===== src/rtl/z_core_mem_ctrl.sv =====
// z_core_mem_ctrl -- data-memory controller between z_core_control_u and a
// single-port synchronous word RAM.
//
// Handles RV32I access sizes: word stores go straight to the RAM, byte and
// half stores use a read-modify-write, and loads are lane-extracted and
// sign- or zero-extended. Only one request is in flight at a time, and each
// request completes with a one-cycle core_ready pulse.
//
// Optional feature: define Z_CORE_MEM_FAULT_EN to enable fault checking.
// With it, a request faults if it is a misaligned half, a misaligned word,
// uses the reserved size, or sets any address bit above the RAM. A faulted
// request gets core_ready and core_err in the cycle after acceptance and
// never touches the RAM. Without it, core_err is always 0, size 11 acts as
// a word, and misaligned half/word accesses use the containing aligned word.
//
// Parameters:
//   ADDR_W         RAM word-address width (RAM depth = 2**ADDR_W words)
// Ports:
//   clk, reset     rising-edge clock, synchronous active-high reset
//   core_req       request, sampled only while idle
//   core_we        1 = store, 0 = load
//   core_addr      byte address
//   core_wdata     store data, right-aligned
//   core_size      00 byte, 01 half, 10 word, 11 reserved
//   core_unsigned  zero-extend sub-word loads
//   core_rdata     load result, valid with core_ready (0 for stores)
//   core_ready     one-cycle completion pulse
//   core_err       access fault, valid with core_ready
//   mem_en/mem_we  RAM enable / write enable
//   mem_addr       RAM word address (core_addr[ADDR_W+1:2])
//   mem_wdata      RAM write word
//   mem_rdata      RAM read word, valid the cycle after a read enable
module z_core_mem_ctrl #(
  parameter int ADDR_W = 10
) (
  input  logic              clk,
  input  logic              reset,
  input  logic              core_req,
  input  logic              core_we,
  input  logic [31:0]       core_addr,
  input  logic [31:0]       core_wdata,
  input  logic [1:0]        core_size,
  input  logic              core_unsigned,
  output logic [31:0]       core_rdata,
  output logic              core_ready,
  output logic              core_err,
  output logic              mem_en,
  output logic              mem_we,
  output logic [ADDR_W-1:0] mem_addr,
  output logic [31:0]       mem_wdata,
  input  logic [31:0]       mem_rdata
);

  typedef enum logic [2:0] {
    S_IDLE,
    S_RD,
    S_CAP,
    S_WR,
    S_RESP
  } state_t;

  localparam logic [1:0] SZ_BYTE = 2'b00;
  localparam logic [1:0] SZ_HALF = 2'b01;

  state_t      state;

  // Request fields latched at acceptance; only the bits the later states use.
  logic        req_we;
  logic [1:0]  req_size;
  logic        req_unsigned;
  logic [1:0]  req_lane;
  logic [15:0] req_wdata;

  logic        fault;

`ifdef Z_CORE_MEM_FAULT_EN
  assign fault = (core_size == 2'b11)
              || ((core_size == SZ_HALF) && core_addr[0])
              || ((core_size == 2'b10) && (core_addr[1:0] != 2'b00))
              || (|core_addr[31:ADDR_W+2]);
`else
  assign fault = 1'b0;
  // Upper address bits are deliberately ignored: the address wraps.
  logic unused_addr_hi;
  assign unused_addr_hi = ^core_addr[31:ADDR_W+2];
`endif

  // Replace the selected byte/half lane of a RAM word with store data.
  function automatic logic [31:0] merge_lane(input logic [31:0] word,
                                             input logic [15:0] data,
                                             input logic [1:0]  size,
                                             input logic [1:0]  lane);
    logic [31:0] m;
    m = word;
    if (size == SZ_BYTE) m[{lane, 3'b000} +: 8] = data[7:0];
    else                 m[{lane[1], 4'b0000} +: 16] = data;
    return m;
  endfunction

  // Pull the addressed lane out of a RAM word and extend it to 32 bits.
  function automatic logic [31:0] extract_lane(input logic [31:0] word,
                                               input logic [1:0]  size,
                                               input logic [1:0]  lane,
                                               input logic        uns);
    logic [7:0]  b;
    logic [15:0] h;
    logic [31:0] r;
    b = word[{lane, 3'b000} +: 8];
    h = word[{lane[1], 4'b0000} +: 16];
    case (size)
      SZ_BYTE: r = uns ? {24'b0, b} : {{24{b[7]}}, b};
      SZ_HALF: r = uns ? {16'b0, h} : {{16{h[15]}}, h};
      default: r = word;
    endcase
    return r;
  endfunction

  // All outputs are registered here alongside the state. The registered
  // mem_wdata / core_rdata values double as the buffer for the word read
  // back in CAP.
  // NOTE: state and outputs use non-blocking assignments so every register
  // samples the values from before the edge, regardless of statement order.
  always_ff @(posedge clk) begin
    if (reset) begin
      // NOTE: reset is synchronous and sits inside the clocked block; it
      // also clears the latched request so nothing stale survives it.
      state        <= S_IDLE;
      req_we       <= 1'b0;
      req_size     <= 2'b00;
      req_unsigned <= 1'b0;
      req_lane     <= 2'b00;
      req_wdata    <= 16'h0;
      core_rdata   <= 32'h0;
      core_ready   <= 1'b0;
      core_err     <= 1'b0;
      mem_en       <= 1'b0;
      mem_we       <= 1'b0;
      mem_addr     <= '0;
      mem_wdata    <= 32'h0;
    end else begin
      case (state)
        S_IDLE: begin
          if (core_req) begin
            req_we       <= core_we;
            req_size     <= core_size;
            req_unsigned <= core_unsigned;
            req_lane     <= core_addr[1:0];
            req_wdata    <= core_wdata[15:0];
            mem_addr     <= core_addr[ADDR_W+1:2];
            if (fault) begin
              state      <= S_RESP;
              core_ready <= 1'b1;
              core_err   <= 1'b1;
              core_rdata <= 32'h0;
            end else if (core_we && core_size[1]) begin
              // Word store (and reserved size): no read needed.
              state     <= S_WR;
              mem_en    <= 1'b1;
              mem_we    <= 1'b1;
              mem_wdata <= core_wdata;
            end else begin
              state  <= S_RD;
              mem_en <= 1'b1;
              mem_we <= 1'b0;
            end
          end
        end

        S_RD: begin
          mem_en <= 1'b0;
          state  <= S_CAP;
        end

        S_CAP: begin
          if (req_we) begin
            state     <= S_WR;
            mem_en    <= 1'b1;
            mem_we    <= 1'b1;
            mem_wdata <= merge_lane(mem_rdata, req_wdata, req_size, req_lane);
          end else begin
            state      <= S_RESP;
            core_ready <= 1'b1;
            core_rdata <= extract_lane(mem_rdata, req_size, req_lane, req_unsigned);
          end
        end

        S_WR: begin
          mem_en     <= 1'b0;
          mem_we     <= 1'b0;
          state      <= S_RESP;
          core_ready <= 1'b1;
          core_rdata <= 32'h0;
        end

        S_RESP: begin
          core_ready <= 1'b0;
          core_err   <= 1'b0;
          core_rdata <= 32'h0;
          state      <= S_IDLE;
        end

        default: state <= S_IDLE;
      endcase
    end
  end

endmodule


===== config.mk =====
export PLATFORM = asap7
export DESIGN_NAME = z_core_mem_ctrl
export DESIGN_NICKNAME = d
export VERILOG_FILES = /design/src/rtl/z_core_mem_ctrl.sv
export SDC_FILE = /design/constraint.sdc
export NUM_CORES = 1
export LEC_CHECK = 0
export BUFFER_PORTS_ARGS = -buffer_cell BUFx2_ASAP7_75t_R
export CORE_MARGIN = 1
export CORE_UTILIZATION = 25
export CORNER = TC
export CTS_CLUSTER_SIZE = 8
export DETAILED_ROUTE_END_ITERATION = 10
export GPL_ROUTABILITY_DRIVEN = 1
export PLACE_DENSITY = 0.51
export RECOVER_POWER = 100
export SYNTH_ARGS = -nofsm -noshare
export SYNTH_HDL_FRONTEND = slang
export SYNTH_SLANG_ARGS = --single-unit

===== constraint.sdc =====
# times in ps, capacitances in fF
create_clock -name clk -period 310 [get_ports clk]
set_input_delay 46.5 -clock clk [delete_from_list [all_inputs] [get_ports clk]]
set_output_delay 46.5 -clock clk [all_outputs]
set_load 0.5 [all_outputs]

# --- Yosys cells after proc, flatten, opt, wreduce, memory -nomap -nowiden ---
# Index checks and enable logic that the tools add are counted.
totals:
  regBits: 102
  in_bits: 103
  output_inout_bits: 78
classes:
  add_sub_neg: 2
  n_eq_ne: 9
  shifts: 6
  mux: 24
  n_reduce_logical: 16
ops:
  columns: ["operator", "count"]
  rows:
  - ["32-bit 2-to-1 mux", 7]
  - ["32-bit case mux with 2 select lines", 3]
  - ["32-bit bitwise mux", 2]
  - ["16-bit by 7-bit variable shift with 32-bit output, first input constant", 1]
  - ["8-bit by 7-bit variable shift with 32-bit output, first input constant", 1]
  - ["16-bit by 7-bit variable part select with 32-bit output", 1]
  - ["32-bit by 6-bit variable part select with 16-bit output", 1]
  - ["32-bit by 6-bit variable part select with 8-bit output", 1]
  - ["8-bit by 7-bit variable part select with 32-bit output", 1]
  - ["5-bit negation with 7-bit output", 2]
  - ["3-bit case mux with 4 select lines", 1]
  - ["1-bit case mux with 3 select lines", 3]
  - ["3-bit nonzero test", 3]
  - ["2-bit inequality test, second input constant", 4]
  - ["3-bit by 2-bit equality test with 1-bit output, second input constant", 2]
  - ["3-bit 2-to-1 mux", 2]
  - ["2-bit AND reduction", 3]
  - ["3-bit AND reduction", 2]
  - ["1-bit 2-to-1 mux", 5]
  - ["4-bit AND reduction", 1]
  - ["2-bit nonzero test", 2]
  - ["2-bit OR reduction", 2]
  - ["3-bit by 1-bit equality test with 1-bit output, second input constant", 1]
  - ["3-bit equality test, second input constant", 1]
  - ["5 further kinds", 5]

# --- Longest topological paths before layout ---
# Gate-level depths: netlist of run 1.
depth:
  depth_word: 6
  mapped_depth: 9

# --- Worst setup path after synthesis of run 1 ---
# No wires, ideal clock.
synth_path:
  path_type: "reg2reg"
  startpoint: "reg state[1]"
  endpoint: "reg core_rdata[11]"
  t_arrival_ps: 248.9
  required_ps: 289.7
  slack_ps: 40.8
  stages_incl_launch_ff: 10
  period_less_slack_ps: 269.2
  cell_sequence: "DFFHQNx1 -> BUFx12f -> INVx8 -> OA211x2 -> BUFx6f -> OR2x2 -> BUFx6f -> NOR2x2 -> BUFx6f -> AO32x2"
synth_between:
  elab_chain_len: 4
  word_cells_on_any_way: 8
synth_rtl:
  columns: ["item", "line", "text"]
  rows:
  - ["start, declared", "65", "state_t state;"]
  - ["start signal, assigned", "127", "state <= S_IDLE;"]
  - ["start signal, assigned", "151", "state <= S_RESP;"]
  - ["start signal, assigned", "157", "state <= S_WR;"]
  - ["3-bit by 2-bit equality test with 1-bit output or 3-bit equality test (tied branches)", "141", "case (state)"]
  - ["2-bit OR reduction (no source line)", null, null]
  - ["2-bit nonzero test (no source line)", null, null]
  - ["2-bit AND reduction (no source line)", null, null]
  - ["end signal, assigned", "183", "core_rdata <= extract_lane(mem_rdata, req_size, req_lane, req_unsigned);"]
  - ["end, declared", "44", "output logic [31:0] core_rdata,"]
# Several ways; a longest one is shown, not always the timed one.
# A chain may end at the register's enable or synchronous reset.

# --- Worst setup path in the final report of run 1 ---
layout_path:
  startpoint: "reg state[1]"
  endpoint: "reg core_rdata[17]"
# Same word-level chain as after synthesis.

==> results of run 1 <==
==> cell usage in the layout, fill, tap and decap left out, drive strengths merged, types with 2 or more instances in the layout <==
cell type,count
AO221,7
OA21,42
AO21,91
AO32,38
OAI21,17
OA22,2
OA211,61
AO22,3
OR3,41
AND3,11
DFFHQN,102
NOR2,18
BUF,215
OAI22,9
OR2,17
AO222,2
INV,91
AND4,2
AND2,18
AOI221,8
AOI21,25
AOI22,2
NAND2,63
==> cell usage after synthesis, drive strengths merged, types with 3 or more instances <==
| master | n | area [um^2] |
|---|---|---|
| OAI22 | 9 | 1.312 |
| OA211 | 61 | 7.115 |
| INV | 89 | 4.010 |
| AOI21 | 25 | 2.916 |
| OR2 | 17 | 1.487 |
| AND3 | 11 | 0.9623 |
| OA21 | 42 | 4.287 |
| OR3 | 41 | 3.587 |
| NAND2 | 63 | 5.628 |
| AND2 | 18 | 1.633 |
| AO21 | 91 | 7.961 |
| DFFHQN | 102 | 29.74 |
| OAI21 | 17 | 1.983 |
| NOR2 | 18 | 1.633 |
| AOI221 | 8 | 1.633 |
| BUF | 68 | 5.628 |
| AO32 | 38 | 4.578 |
| AO221 | 7 | 1.021 |
| AO22 | 3 | 0.3937 |
==> power by group through the flow <==
stage | Sequential [W] | Combinational, W | Clock [W]
floorplan | 0.000466 | 0.000260 | 0
global placement | 0.000473 | 0.000328 | 0
detailed placement | 0.000473 | 0.000329 | 0
CTS | 0.000456 | 0.000330 | 0.000267
global route | 0.000458 | 0.000349 | 0.000277
finish | 0.000456 | 0.000331 | 0.000262
==> registers in the layout, summed over array words and instances (netlist names) <==
register,flops
mem_addr,10
core_ready,1
mem_we,1
req_size,2
mem_en,1
req_lane,2
req_unsigned,1
core_rdata,32
state,3
req_wdata,16
mem_wdata,32
req_we,1
==> kinds of logic after synthesis <==
family	Yosys count	share of synthesized area
buffers and inverters	157	0.1083
AND/OR/NAND/NOR	171	0.1713
flip-flops	102	0.3343
AO/OA/AOI/OAI	308	0.3856
other	1	0.0004916
==> worst min-delay path by stage <==
stage | start | end | slack [ps] | cells past startpoint
3_3_place_gp | mem_wdata[11] | mem_wdata[11] | 62 | 1
3_5_place_dp | mem_wdata[15] | mem_wdata[15] | 61 | 1
5_1_grt | core_unsigned | req_unsigned | 0.1 | 2
2_1_floorplan | mem_wdata[10] | mem_wdata[10] | 59 | 1
6_report | core_wdata[15] | mem_wdata[15] | 3 | 3
4_1_cts | core_addr[3] | mem_addr[1] | 0.7 | 2
==> per-stage QoR <==
step           hold WS, ps  power (W)  std cells  area [um^2]  utilization
2_1_floorplan        58.69  0.0007263        739        88.97            -
3_3_place_gp         62.00  0.0008011        999        102.0       0.2913
3_5_place_dp         61.35  0.0008022        999        102.0       0.2913
4_1_cts             0.7380   0.001053       1015        104.1       0.2974
5_1_grt             0.1234   0.001084       1026        104.8       0.2995
6_report             3.385   0.001050       1026        104.8       0.2995
==> cell type report <==
| class | instances | area (um^2) |
|---|---|---|
| Tap cell | 138 | 4.024 |
| Timing Repair Buffer | 201 | 15.34 |
| Sequential cell | 102 | 29.74 |
| Inverter | 89 | 4.024 |
| Tie cell | 1 | 0.04374 |
| Clock buffer | 14 | 1.910 |
| Fill cell | 1774 | 245.3 |
| Multi-Input combinational cell | 479 | 49.54 |
| Clock inverter | 2 | 0.2187 |
==> worst max-delay path, cell delays in order, from the launching register on <==
cell and delay, ps:
DFFHQNx1 88, BUFx3 40, OR3x1 70, AO21x1 37, AO21x1 27, AOI21x1 14
==> metal layers <==
metal / GRT usage / up-vias / share of wire
M1: - / 2905 / -
M2: 0.1774 / 4202 / 0.42
M3: 0.1353 / 424 / 0.43
M4: 0.03604 / 96 / 0.11
M5: 0.02121 / 0 / 0.037
M6: 0 / 0 / 0
M7: 0 / - / 0
==> what timing repair did <==
action,CTS,global route
hold endpoints to repair,0,11
gates resized for setup,0,0
hold buffers,0,11
==> qor.yml, run 1 <==
drt:
  antenna_left: 0
  via_per_inst: 7.434
  drtIter0Drc: 153
  vias: 7627
  wl_m2_um: 1154
  drc: 0
  m3WireLength_um: 1185
  wl_per_cell_um: 2.681
  m4_length_um: 310
  drt_pass1_iterations: 4
  wl_um: 2751
die:
  die_x_um: 20.86
  die_y_um: 20.86
  rows: 69
  core_um2: 350.1
  die_area_um2: 435.3
  floorplan.initialDensity: 0.2541
  ios: 181
place:
  gp_congestion: 0.5771
  hpwl_um: 2118
  pre_cts_slack_ps: 25.34
  portBuffers: 159
critical_path:
  worstRegToRegCells: 5
  worstSetupEndpointType: "register"
  r2r_setup_slack_ps: 13
  required_ps: 365
  startpoint: "state[1]"
  path_class: "reg2reg"
  worstSetupEndpoint: "core_rdata[17]"
  critPathMaxFanout: 17
  rr_endpoint: "core_rdata[17]"
  rr_startpoint: "state[1]"
  arrival_ps: 352
  cp-start-kind: "register"
power_and_ir_drop:
  irDropWorstVdd_v: 0.002855
  powerDensity_nw_per_um2: 10010
  power_frac_comb: 0.316
  switching_power_w: 0.0003384
  clockPowerShare: 0.250
  p_int_w: 0.0007110
  p_leak_nw: 94.48
  swShare: 0.3225
  pwr-share-seq: 0.434
global_routing:
  grt_util_all_layers: 0.07528
  grt_max_degree: 46
  grt-ovfl-total: 0
  first_global_vias: 6898
  grt_pass1_wl_um: 4011
sta:
  period_share: 0.9596
  worst_slew_pin_slew_ps: 191.9
  finalHoldViolations: 0
  maxSlewViolCount: 0
  max_slew_margin: 0.4004
  grt_setup_unrepaired: "false"
  min_period_ps: 297.5
  finalSetupTns_ps: 0
  setup_viol: 0
  skew_ps: 7.880
  setup_slack_ps: 12.51
  fmax_mhz: 3362
clocking:
  cts-root-buf: "BUFx4"
  cts_tree: "built"
  htree_levels: 3
  clockBufferDepth: 2
  cts.clk_slew.worst_paths_ps: 35
  cts.sinks: 102
  clock_latency_ps: 72
  cts_buffers: 9
  post-cts-setup-buffers: 0
synth:
  synth_nets: 842
  syn_area_per_cell_um2: 0.1204
  synth_ff_type: "DFFHQNx1"
  async_flop_share: 0
  synth_area_um2: 88.97
  ys_ff_latch: 102
  netlist_instances: 739
  yosysSeqAreaShare: 0.3343
  synth_warnings: 1
  ys_types: 36
layout:
  num_antenna_cells: 0
  layout-drive-gt1-share: 0.4223
  syn2layout_area_growth_pct: 17.85
  num-nets-final: 986
worst_hold_path:
  hold_class: "in2reg"
status:
  status: "complete, no violations"
run:
  maxCapViolCount: 0
Power figures use the tool's default switching activity.
==> run 2, diff against run 1 <==
ABC_AREA = 1   (was unset)
CELL_PAD_IN_SITES_DETAIL_PLACEMENT = 0   (was unset)
CELL_PAD_IN_SITES_GLOBAL_PLACEMENT = 1   (was unset)
CORE_UTILIZATION = 42   (was 25)
PLACE_DENSITY = 0.88   (was 0.51)
==> run 2 against run 1 <==
  * Non-clock buffer count is 1 lower
  * Sequential power is 11% higher
  * Die area is 30% lower
  * Critical endpoint is now mem_wdata[1]
  * Utilization is 19 points higher
  * Total power is 24% higher
  * Largest power group is now combinational logic
  * Register-to-register slack better by 4 ps
  * Cell count is 10% higher
  * Sequential cell count stayed put
  * Via count is 2.4% higher
  * Synthesized cell count is 18% higher
  * Synthesized area is 13% higher
==> qor.yml, run 2 <==
status:
  status: "complete, no violations"  # unchanged
sta:
  finalSetupTns_ps: 0  # unchanged
  setup_viol: 0  # unchanged
  period_share: 0.9461  # was 0.9596
  grt_setup_unrepaired: "false"  # unchanged
  finalHoldViolations: 0  # unchanged
  maxSlewViolCount: 0  # unchanged
  max_slew_margin: 0.3861  # was 0.4004
  fmax_mhz: 3410  # was 3362 MHz
  worst_slew_pin_slew_ps: 196.5  # was 191.9 ps
  min_period_ps: 293.3  # was 297.5 ps
  skew_ps: 4.975  # was 7.880 ps
critical_path:
  r2r_setup_slack_ps: 17  # was 13 ps
  cp_slowest_cell: "DFFHQNx1"  # unchanged
  rr_endpoint: "mem_wdata[1]"  # was core_rdata[17]
  cp-start-kind: "register"  # unchanged
  crit_top_cell: "NOR2x1"  # was AO21x1
  arrival_ps: 350  # was 352 ps
  cp_cell_sequence: "INVx2 > BUFx3 > NOR2x1 > AOI21x1 > AO21x1 > NOR2x1 > NOR2x1"  # was BUFx3 > OR3x1 > AO21x1 > AO21x1 > AOI21x1
  worstRegToRegCells: 7  # was 5
  critPathMaxFanout: 20  # was 17
  critPathTopFamily: "buffers and inverters"  # was flip-flops
  required_ps: 367  # was 365 ps
  cp.buffers_inverters: 2  # was 1
  worstSetupEndpointType: "register"  # unchanged
  path_class: "reg2reg"  # unchanged
  slowest_delay_ps: 81  # was 88 ps
  rr_startpoint: "req_lane[1]"  # was state[1]
layout:
  layout_common_cells: "BUFx2, INVx1, NOR2x1"  # was BUFx2, DFFHQNx1, AO21x1
  reg_top3: "core_rdata: 32 flops, mem_wdata: 32 flops, req_wdata: 16 flops"  # unchanged
  num_antenna_cells: 0  # unchanged
  num-nets-final: 1116  # was 986
  fill_cells: 1368  # was 1,774
  final_common_cell: "BUFx2"  # unchanged
  seqCellArea_um2: 29.74  # unchanged
  layout-drive-gt1-share: 0.2937  # was 0.4223
  syn2layout_area_growth_pct: 14.39  # was 17.85%
  fin_cells: 1132  # was 1,026
  multiInputGateArea_um2: 59.62  # was 49.54 um^2
clocking:
  cts_buffers: 9  # unchanged
  clock_latency_ps: 69  # was 72 ps
  cts_tree: "built"  # unchanged
  cts.sinks: 102  # unchanged
  cts.clk_slew.worst_paths_ps: 31  # was 35 ps
  clockBufferDepth: 2  # unchanged
  cts-root-buf: "BUFx4"  # unchanged
  htree_levels: 3  # unchanged
drt:
  drc: 0  # unchanged
  wl_um: 2466  # was 2751 um
  wl_per_cell_um: 2.178  # was 2.681 um
  m3WireLength_um: 1153  # was 1185 um
  m4_length_um: 250  # was 310 um
  vias: 7810  # was 7,627
  via_per_inst: 6.899  # was 7.434
  drtIter0Drc: 155  # was 153
  drt_pass1_iterations: 4  # unchanged
  wl_m2_um: 957  # was 1154 um
  antenna_left: 0  # unchanged
die:
  die_y_um: 17.49  # was 20.86 um
  rows: 57  # was 69
  core_um2: 237.7  # was 350.1 um^2
  ios: 181  # unchanged
  floorplan.initialDensity: 0.4241  # was 0.2541
  die_x_um: 17.49  # was 20.86 um
  die_area_um2: 306.0  # was 435.3 um^2
worst_hold_path:
  worstHoldEndpoint: "mem_addr[9]"  # was mem_wdata[15]
  hold_class: "in2reg"  # unchanged
  min-delay-start: "core_addr[11]"  # was core_wdata[15]
  hold_depth: 2  # was 3
synth:
  netlist_instances: 872  # was 739
  synth_comb_area_leader: "compound AO/OA/AOI/OAI gates"  # unchanged
  yosys.area.top_type: "DFFHQNx1"  # unchanged
  synth_warnings: 1  # unchanged
  synth-simple-area-share: 0.2323  # was 0.1713
  synthTopCellsByArea: "DFFHQNx1, NOR2x1, AOI21x1, OAI21x1, NAND2x1"  # was DFFHQNx1, AO21x1, OA211x2, NAND2x1, OA21x2
  synth_common_cells: "INVx1, NOR2x1, DFFHQNx1, NAND2x1, AOI21x1"  # was DFFHQNx1, AO21x1, INVx1, NAND2x1, OA211x2
  syn_area_per_cell_um2: 0.1156  # was 0.1204 um^2
  yosysSeqAreaShare: 0.2951  # was 0.3343
  synth_area_um2: 100.8  # was 88.97 um^2
  synth_nets: 975  # was 842
  yosysTopAreaCellShare: 0.2951  # was 0.3343
  synth_ff_type: "DFFHQNx1"  # unchanged
  synth_compound_gate_area_share: 0.3597  # was 0.3856
  synth-xor-area-share: 0  # unchanged
  synth.most_common_cell: "INVx1"  # was DFFHQNx1
  synth_fa_ha_area_frac: 0  # unchanged
  ys_types: 29  # was 36
  ys_ff_latch: 102  # unchanged
  async_flop_share: 0  # unchanged
global_routing:
  grt-ovfl-total: 0  # unchanged
  grt_max_degree: 63  # was 46
  grt_pass1_wl_um: 3774  # was 4011 um
  grt_util_all_layers: 0.09872  # was 0.07528
  first_global_vias: 7178  # was 6,898
place:
  gp_congestion: 0.5846  # was 0.5771
  portBuffers: 159  # unchanged
  dp.cells: 1109  # was 999
  hpwl_um: 1929  # was 2118 um
run:
  maxCapViolCount: 0  # unchanged
power_and_ir_drop:
  p_leak_nw: 96.21  # was 94.48 nW
  powerDensity_nw_per_um2: 11280  # was 10,010 nW/um^2
  irDropWorstVdd_v: 0.003187  # was 0.002855 V
  finalPower_w: 0.001301  # was 0.001050 W
==> run 2: power breakdown <==
group	internal [W]	switching, W
logic	0.000226	0.000347
clock network	0.0000820	0.000139
registers	0.000469	0.0000373
==> run 2: worst max path at each step <==
stage	end	slack, ps	startpoint	cells after the start
after floorplan	mem_wdata[7]	40	state[2]	8
after global placement	mem_wdata[5]	25	req_lane[1]	7
after detailed placement	mem_wdata[4]	24	req_lane[1]	7
after CTS	mem_wdata[1]	24	req_lane[1]	7
after global routing	mem_wdata[4]	6	req_lane[1]	7
final	mem_wdata[1]	17	req_lane[1]	7
==> run 2: final cells by class <==
type,count,share of cell area
Multi-Input combinational cell,575,0.5170
Sequential cell,102,0.2579
Timing Repair Buffer,200,0.1336
Inverter,124,0.04779
Tap cell,114,0.02883
Clock buffer,12,0.01138
Clock inverter,4,0.003035
Tie cell,1,0.0003793
==> run 2: per-layer routing <==
layer / global-route usage / vias to the layer above / part of all wire
M1: - / 3108 / -
M2: 0.2272 / 4182 / 0.39
M3: 0.1901 / 421 / 0.47
M4: 0.03323 / 99 / 0.10
M5: 0.03226 / 0 / 0.042
M6: 0 / 0 / 0
M7: 0 / - / 0
==> run 2: stage by stage <==
stage / setup slack [ps] / hold WS [ps] / cell area (um^2) / utilization
after global routing: 6.458 / 0.1663 / 115.3 / 0.4852
after detailed placement: 23.68 / 61.40 / 113.5 / 0.4774
after global placement: 24.87 / 61.95 / 113.5 / 0.4774
final: 16.72 / 5.112 / 115.3 / 0.4852
after floorplan: 40.00 / 58.03 / 100.8 / -
after CTS: 23.92 / 2.536 / 115.1 / 0.4844
==> run 2: cells by family (layout without fill, tap and decap cells) <==
logic type	count (synthesis)	count (layout)
flip-flops	102	102
AO/OA/AOI/OAI	313	313
buffers and inverters	194	340
AND/OR/NAND/NOR	262	262
other	1	1
==> run 2: timing repair <==
action | 4_1_cts | 5_1_grt
endpoints found under the hold margin | 0 | 7
hold buffers | 0 | 7
resized for setup | 0 | 0
endpoints found under the setup margin | 0 | 0
setup buffers | 0 | 0
==> run 3, diff against run 2 <==
CORE_UTILIZATION = 46   (was 42)
PLACE_DENSITY = 0.95   (was 0.88)
clock period = 340 ps   (was 310 ps; I/O delays follow)
==> run 3 against run 2 <==
  * Via count decreased by 1.4%
  * Die area decreased by 7.7%
  * Worst setup slack improved by 2.6 ps
  * Sequential cell count unchanged
  * Wire length is 3.6% lower
  * Worst hold slack improved by 4.3 ps
  * Sequential share of layout area up 0.13 points
  * Register-to-register slack improved by 3 ps
  * First-iteration DRC count is 29% lower
  * Utilization grew 4.9 points
  * Clock power down 2%
==> qor.yml, run 3 (synthesized netlist as in run 2, its figures left out) <==
status:
  status: "complete, no violations"  # unchanged
clocking:
  cts_tree: "built"  # unchanged
  htree_levels: 3  # unchanged
  cts.sinks: 102  # unchanged
  clock_latency_ps: 69  # about the same
  cts_resized: 0  # unchanged
  cts.clk_slew.worst_paths_ps: 31  # about the same
  cts_buffers: 9  # unchanged
  clockBufferDepth: 2  # unchanged
  cts-hold-fix-buffers: 0  # unchanged
  cts-root-buf: "BUFx4"  # unchanged
  post-cts-setup-buffers: 0  # unchanged
critical_path:
  cp-start-kind: "register"  # unchanged
  cp_cell_sequence: "NAND2x1 > NOR2x2 > INVx2 > OAI22x1 > BUFx6f > NAND2x1 > AOI21x1"  # was INVx2 > BUFx3 > NOR2x1 > AOI21x1 > AO21x1 > NOR2x1 > NOR2x1
  cp_slowest_cell: "DFFHQNx1"  # unchanged
  r2r_setup_slack_ps: 19  # was 17 ps
  required_ps: 402  # was 367 ps
  arrival_ps: 383  # was 350 ps
  critPathMaxFanout: 33  # was 20
  path_class: "reg2reg"  # unchanged
  slowest_delay_ps: 77  # was 81 ps
  worstSetupEndpointType: "register"  # unchanged
  crit_top_cell: "NAND2x1"  # was NOR2x1
sta:
  skew_ps: 5.557  # was 4.975 ps
  max_slew_margin: 0.3883  # was 0.3861
  finalSetupTns_ps: 0  # unchanged
  min_period_ps: 320.7  # was 293.3 ps
  worst_slew_pin_slew_ps: 195.7  # was 196.5 ps
  fmax_mhz: 3118  # was 3410 MHz
  maxSlewViolCount: 0  # unchanged
  grt_setup_unrepaired: "false"  # unchanged
  finalHoldViolations: 0  # unchanged
  period_share: 0.9433  # was 0.9461
  setup_viol: 0  # unchanged
power_and_ir_drop:
  irDropWorstVdd_v: 0.002795  # was 0.003187 V
  p_leak_nw: 96.08  # was 96.21 nW
  powerDensity_nw_per_um2: 10440  # was 11,280 nW/um^2
layout:
  layout-drive-gt1-share: 0.2850  # was 0.2937
  layout_common_cells: "BUFx2, INVx1, NOR2x1"  # unchanged
  reg_top3: "core_rdata: 32 flops, mem_wdata: 32 flops, req_wdata: 16 flops"  # unchanged
  num_antenna_cells: 0  # unchanged
  num-nets-final: 1105  # was 1,116
  syn2layout_area_growth_pct: 13.80  # was 14.39%
  post-route-util: 0.5337  # was 0.4852
  final_common_cell: "BUFx2"  # unchanged
global_routing:
  grt_use_m2: 0.2330  # was 0.2272
  grt_pass1_wl_um: 3602  # was 3774 um
  first_global_vias: 7045  # was 7,178
  grt_most_used_layer: "M2"  # unchanged
  grt_util_m3: 0.1891  # was 0.1901
  grt_use_m4: 0.03852  # was 0.03323
  grt_max_degree: 41  # was 63
  grt_util_all_layers: 0.1015  # was 0.09872
  grt-ovfl-total: 0  # unchanged
drt:
  drc: 0  # unchanged
  vias: 7697  # was 7,810
  drtIter0Drc: 110  # was 155
  wl_per_cell_um: 2.132  # was 2.178 um
  wl_um: 2377  # was 2466 um
  drt_pass1_iterations: 4  # unchanged
  antenna_left: 0  # unchanged
  via_per_inst: 6.903  # was 6.899
die:
  die_x_um: 16.80  # was 17.49 um
  core_um2: 214.9  # was 237.7 um^2
  die_area_um2: 282.3  # was 306.0 um^2
  rows: 54  # was 57
  die_y_um: 16.80  # was 17.49 um
  ios: 181  # unchanged
  floorplan.initialDensity: 0.4690  # was 0.4241
place:
  portBuffers: 159  # unchanged
  hpwl_um: 1889  # was 1929 um
  gp_congestion: 0.5717  # was 0.5846
run:
  maxCapViolCount: 0  # unchanged
worst_hold_path:
  hold_class: "in2reg"  # unchanged
-- run 3: layout make-up --
| cell class | instances | area [um^2] |
|---|---|---|
| timing repair buffer | 189 | 14.83 |
| clock inverter | 3 | 0.2770 |
| sequential | 102 | 29.74 |
| clock buffer | 13 | 1.604 |
| fill | 1203 | 100.2 |
| tie | 1 | 0.04374 |
| inverter | 124 | 5.511 |
| tap | 108 | 3.149 |
| multi-input combinational | 575 | 59.56 |
-- run 3: routing by layer --
layer,routed length (um),share of wire,vias up
M6,0,0,0
M3,1098,0.46,428
M7,0,0,-
M5,126,0.053,2
M4,256,0.11,101
M1,-,-,3086
M2,896,0.38,4080
-- run 3: stage by stage --
stage	cells	hold slack [ps]	worst slack, ps	instance area [um^2]	power [W]
floorplan	872	58.03	70.00	100.8	0.0009052
global placement	1099	60.33	38.61	113.0	0.0009948
detailed placement	1099	60.50	35.74	113.0	0.0009982
CTS	1115	7.835	33.69	114.9	0.001204
global route	1115	4.353	8.992	114.7	0.001241
finish	1115	9.362	19.29	114.7	0.001198
-- run 3: where the power goes --
| part | total (W) | internal (W) | switching, W |
|---|---|---|---|
| clock network | 0.000217 | 0.0000927 | 0.000125 |
| registers | 0.000464 | 0.000428 | 0.0000362 |
| logic | 0.000516 | 0.000204 | 0.000312 |
| total | 0.00120 | 0.000725 | 0.000473 |
-- run 3: worst paths after layout --
path                            cells past startpoint             end         start
worst min-delay path                                2     req_size[0]  core_size[0]
worst max-delay path                                7  core_rdata[26]      state[2]
worst max register to register                      7  core_rdata[26]      state[2]
worst min register to register                      1      core_ready    core_ready
-- run 3: worst max-delay path: cells and delay by family (launching register included) --
| kind | cells | cell delay [ps] |
|---|---|---|
| buffers and inverters | 2 | 80 |
| AOI/OAI and AO/OA | 2 | 40 |
| DFF | 1 | 77 |
| and+or+nand+nor | 3 | 92 |
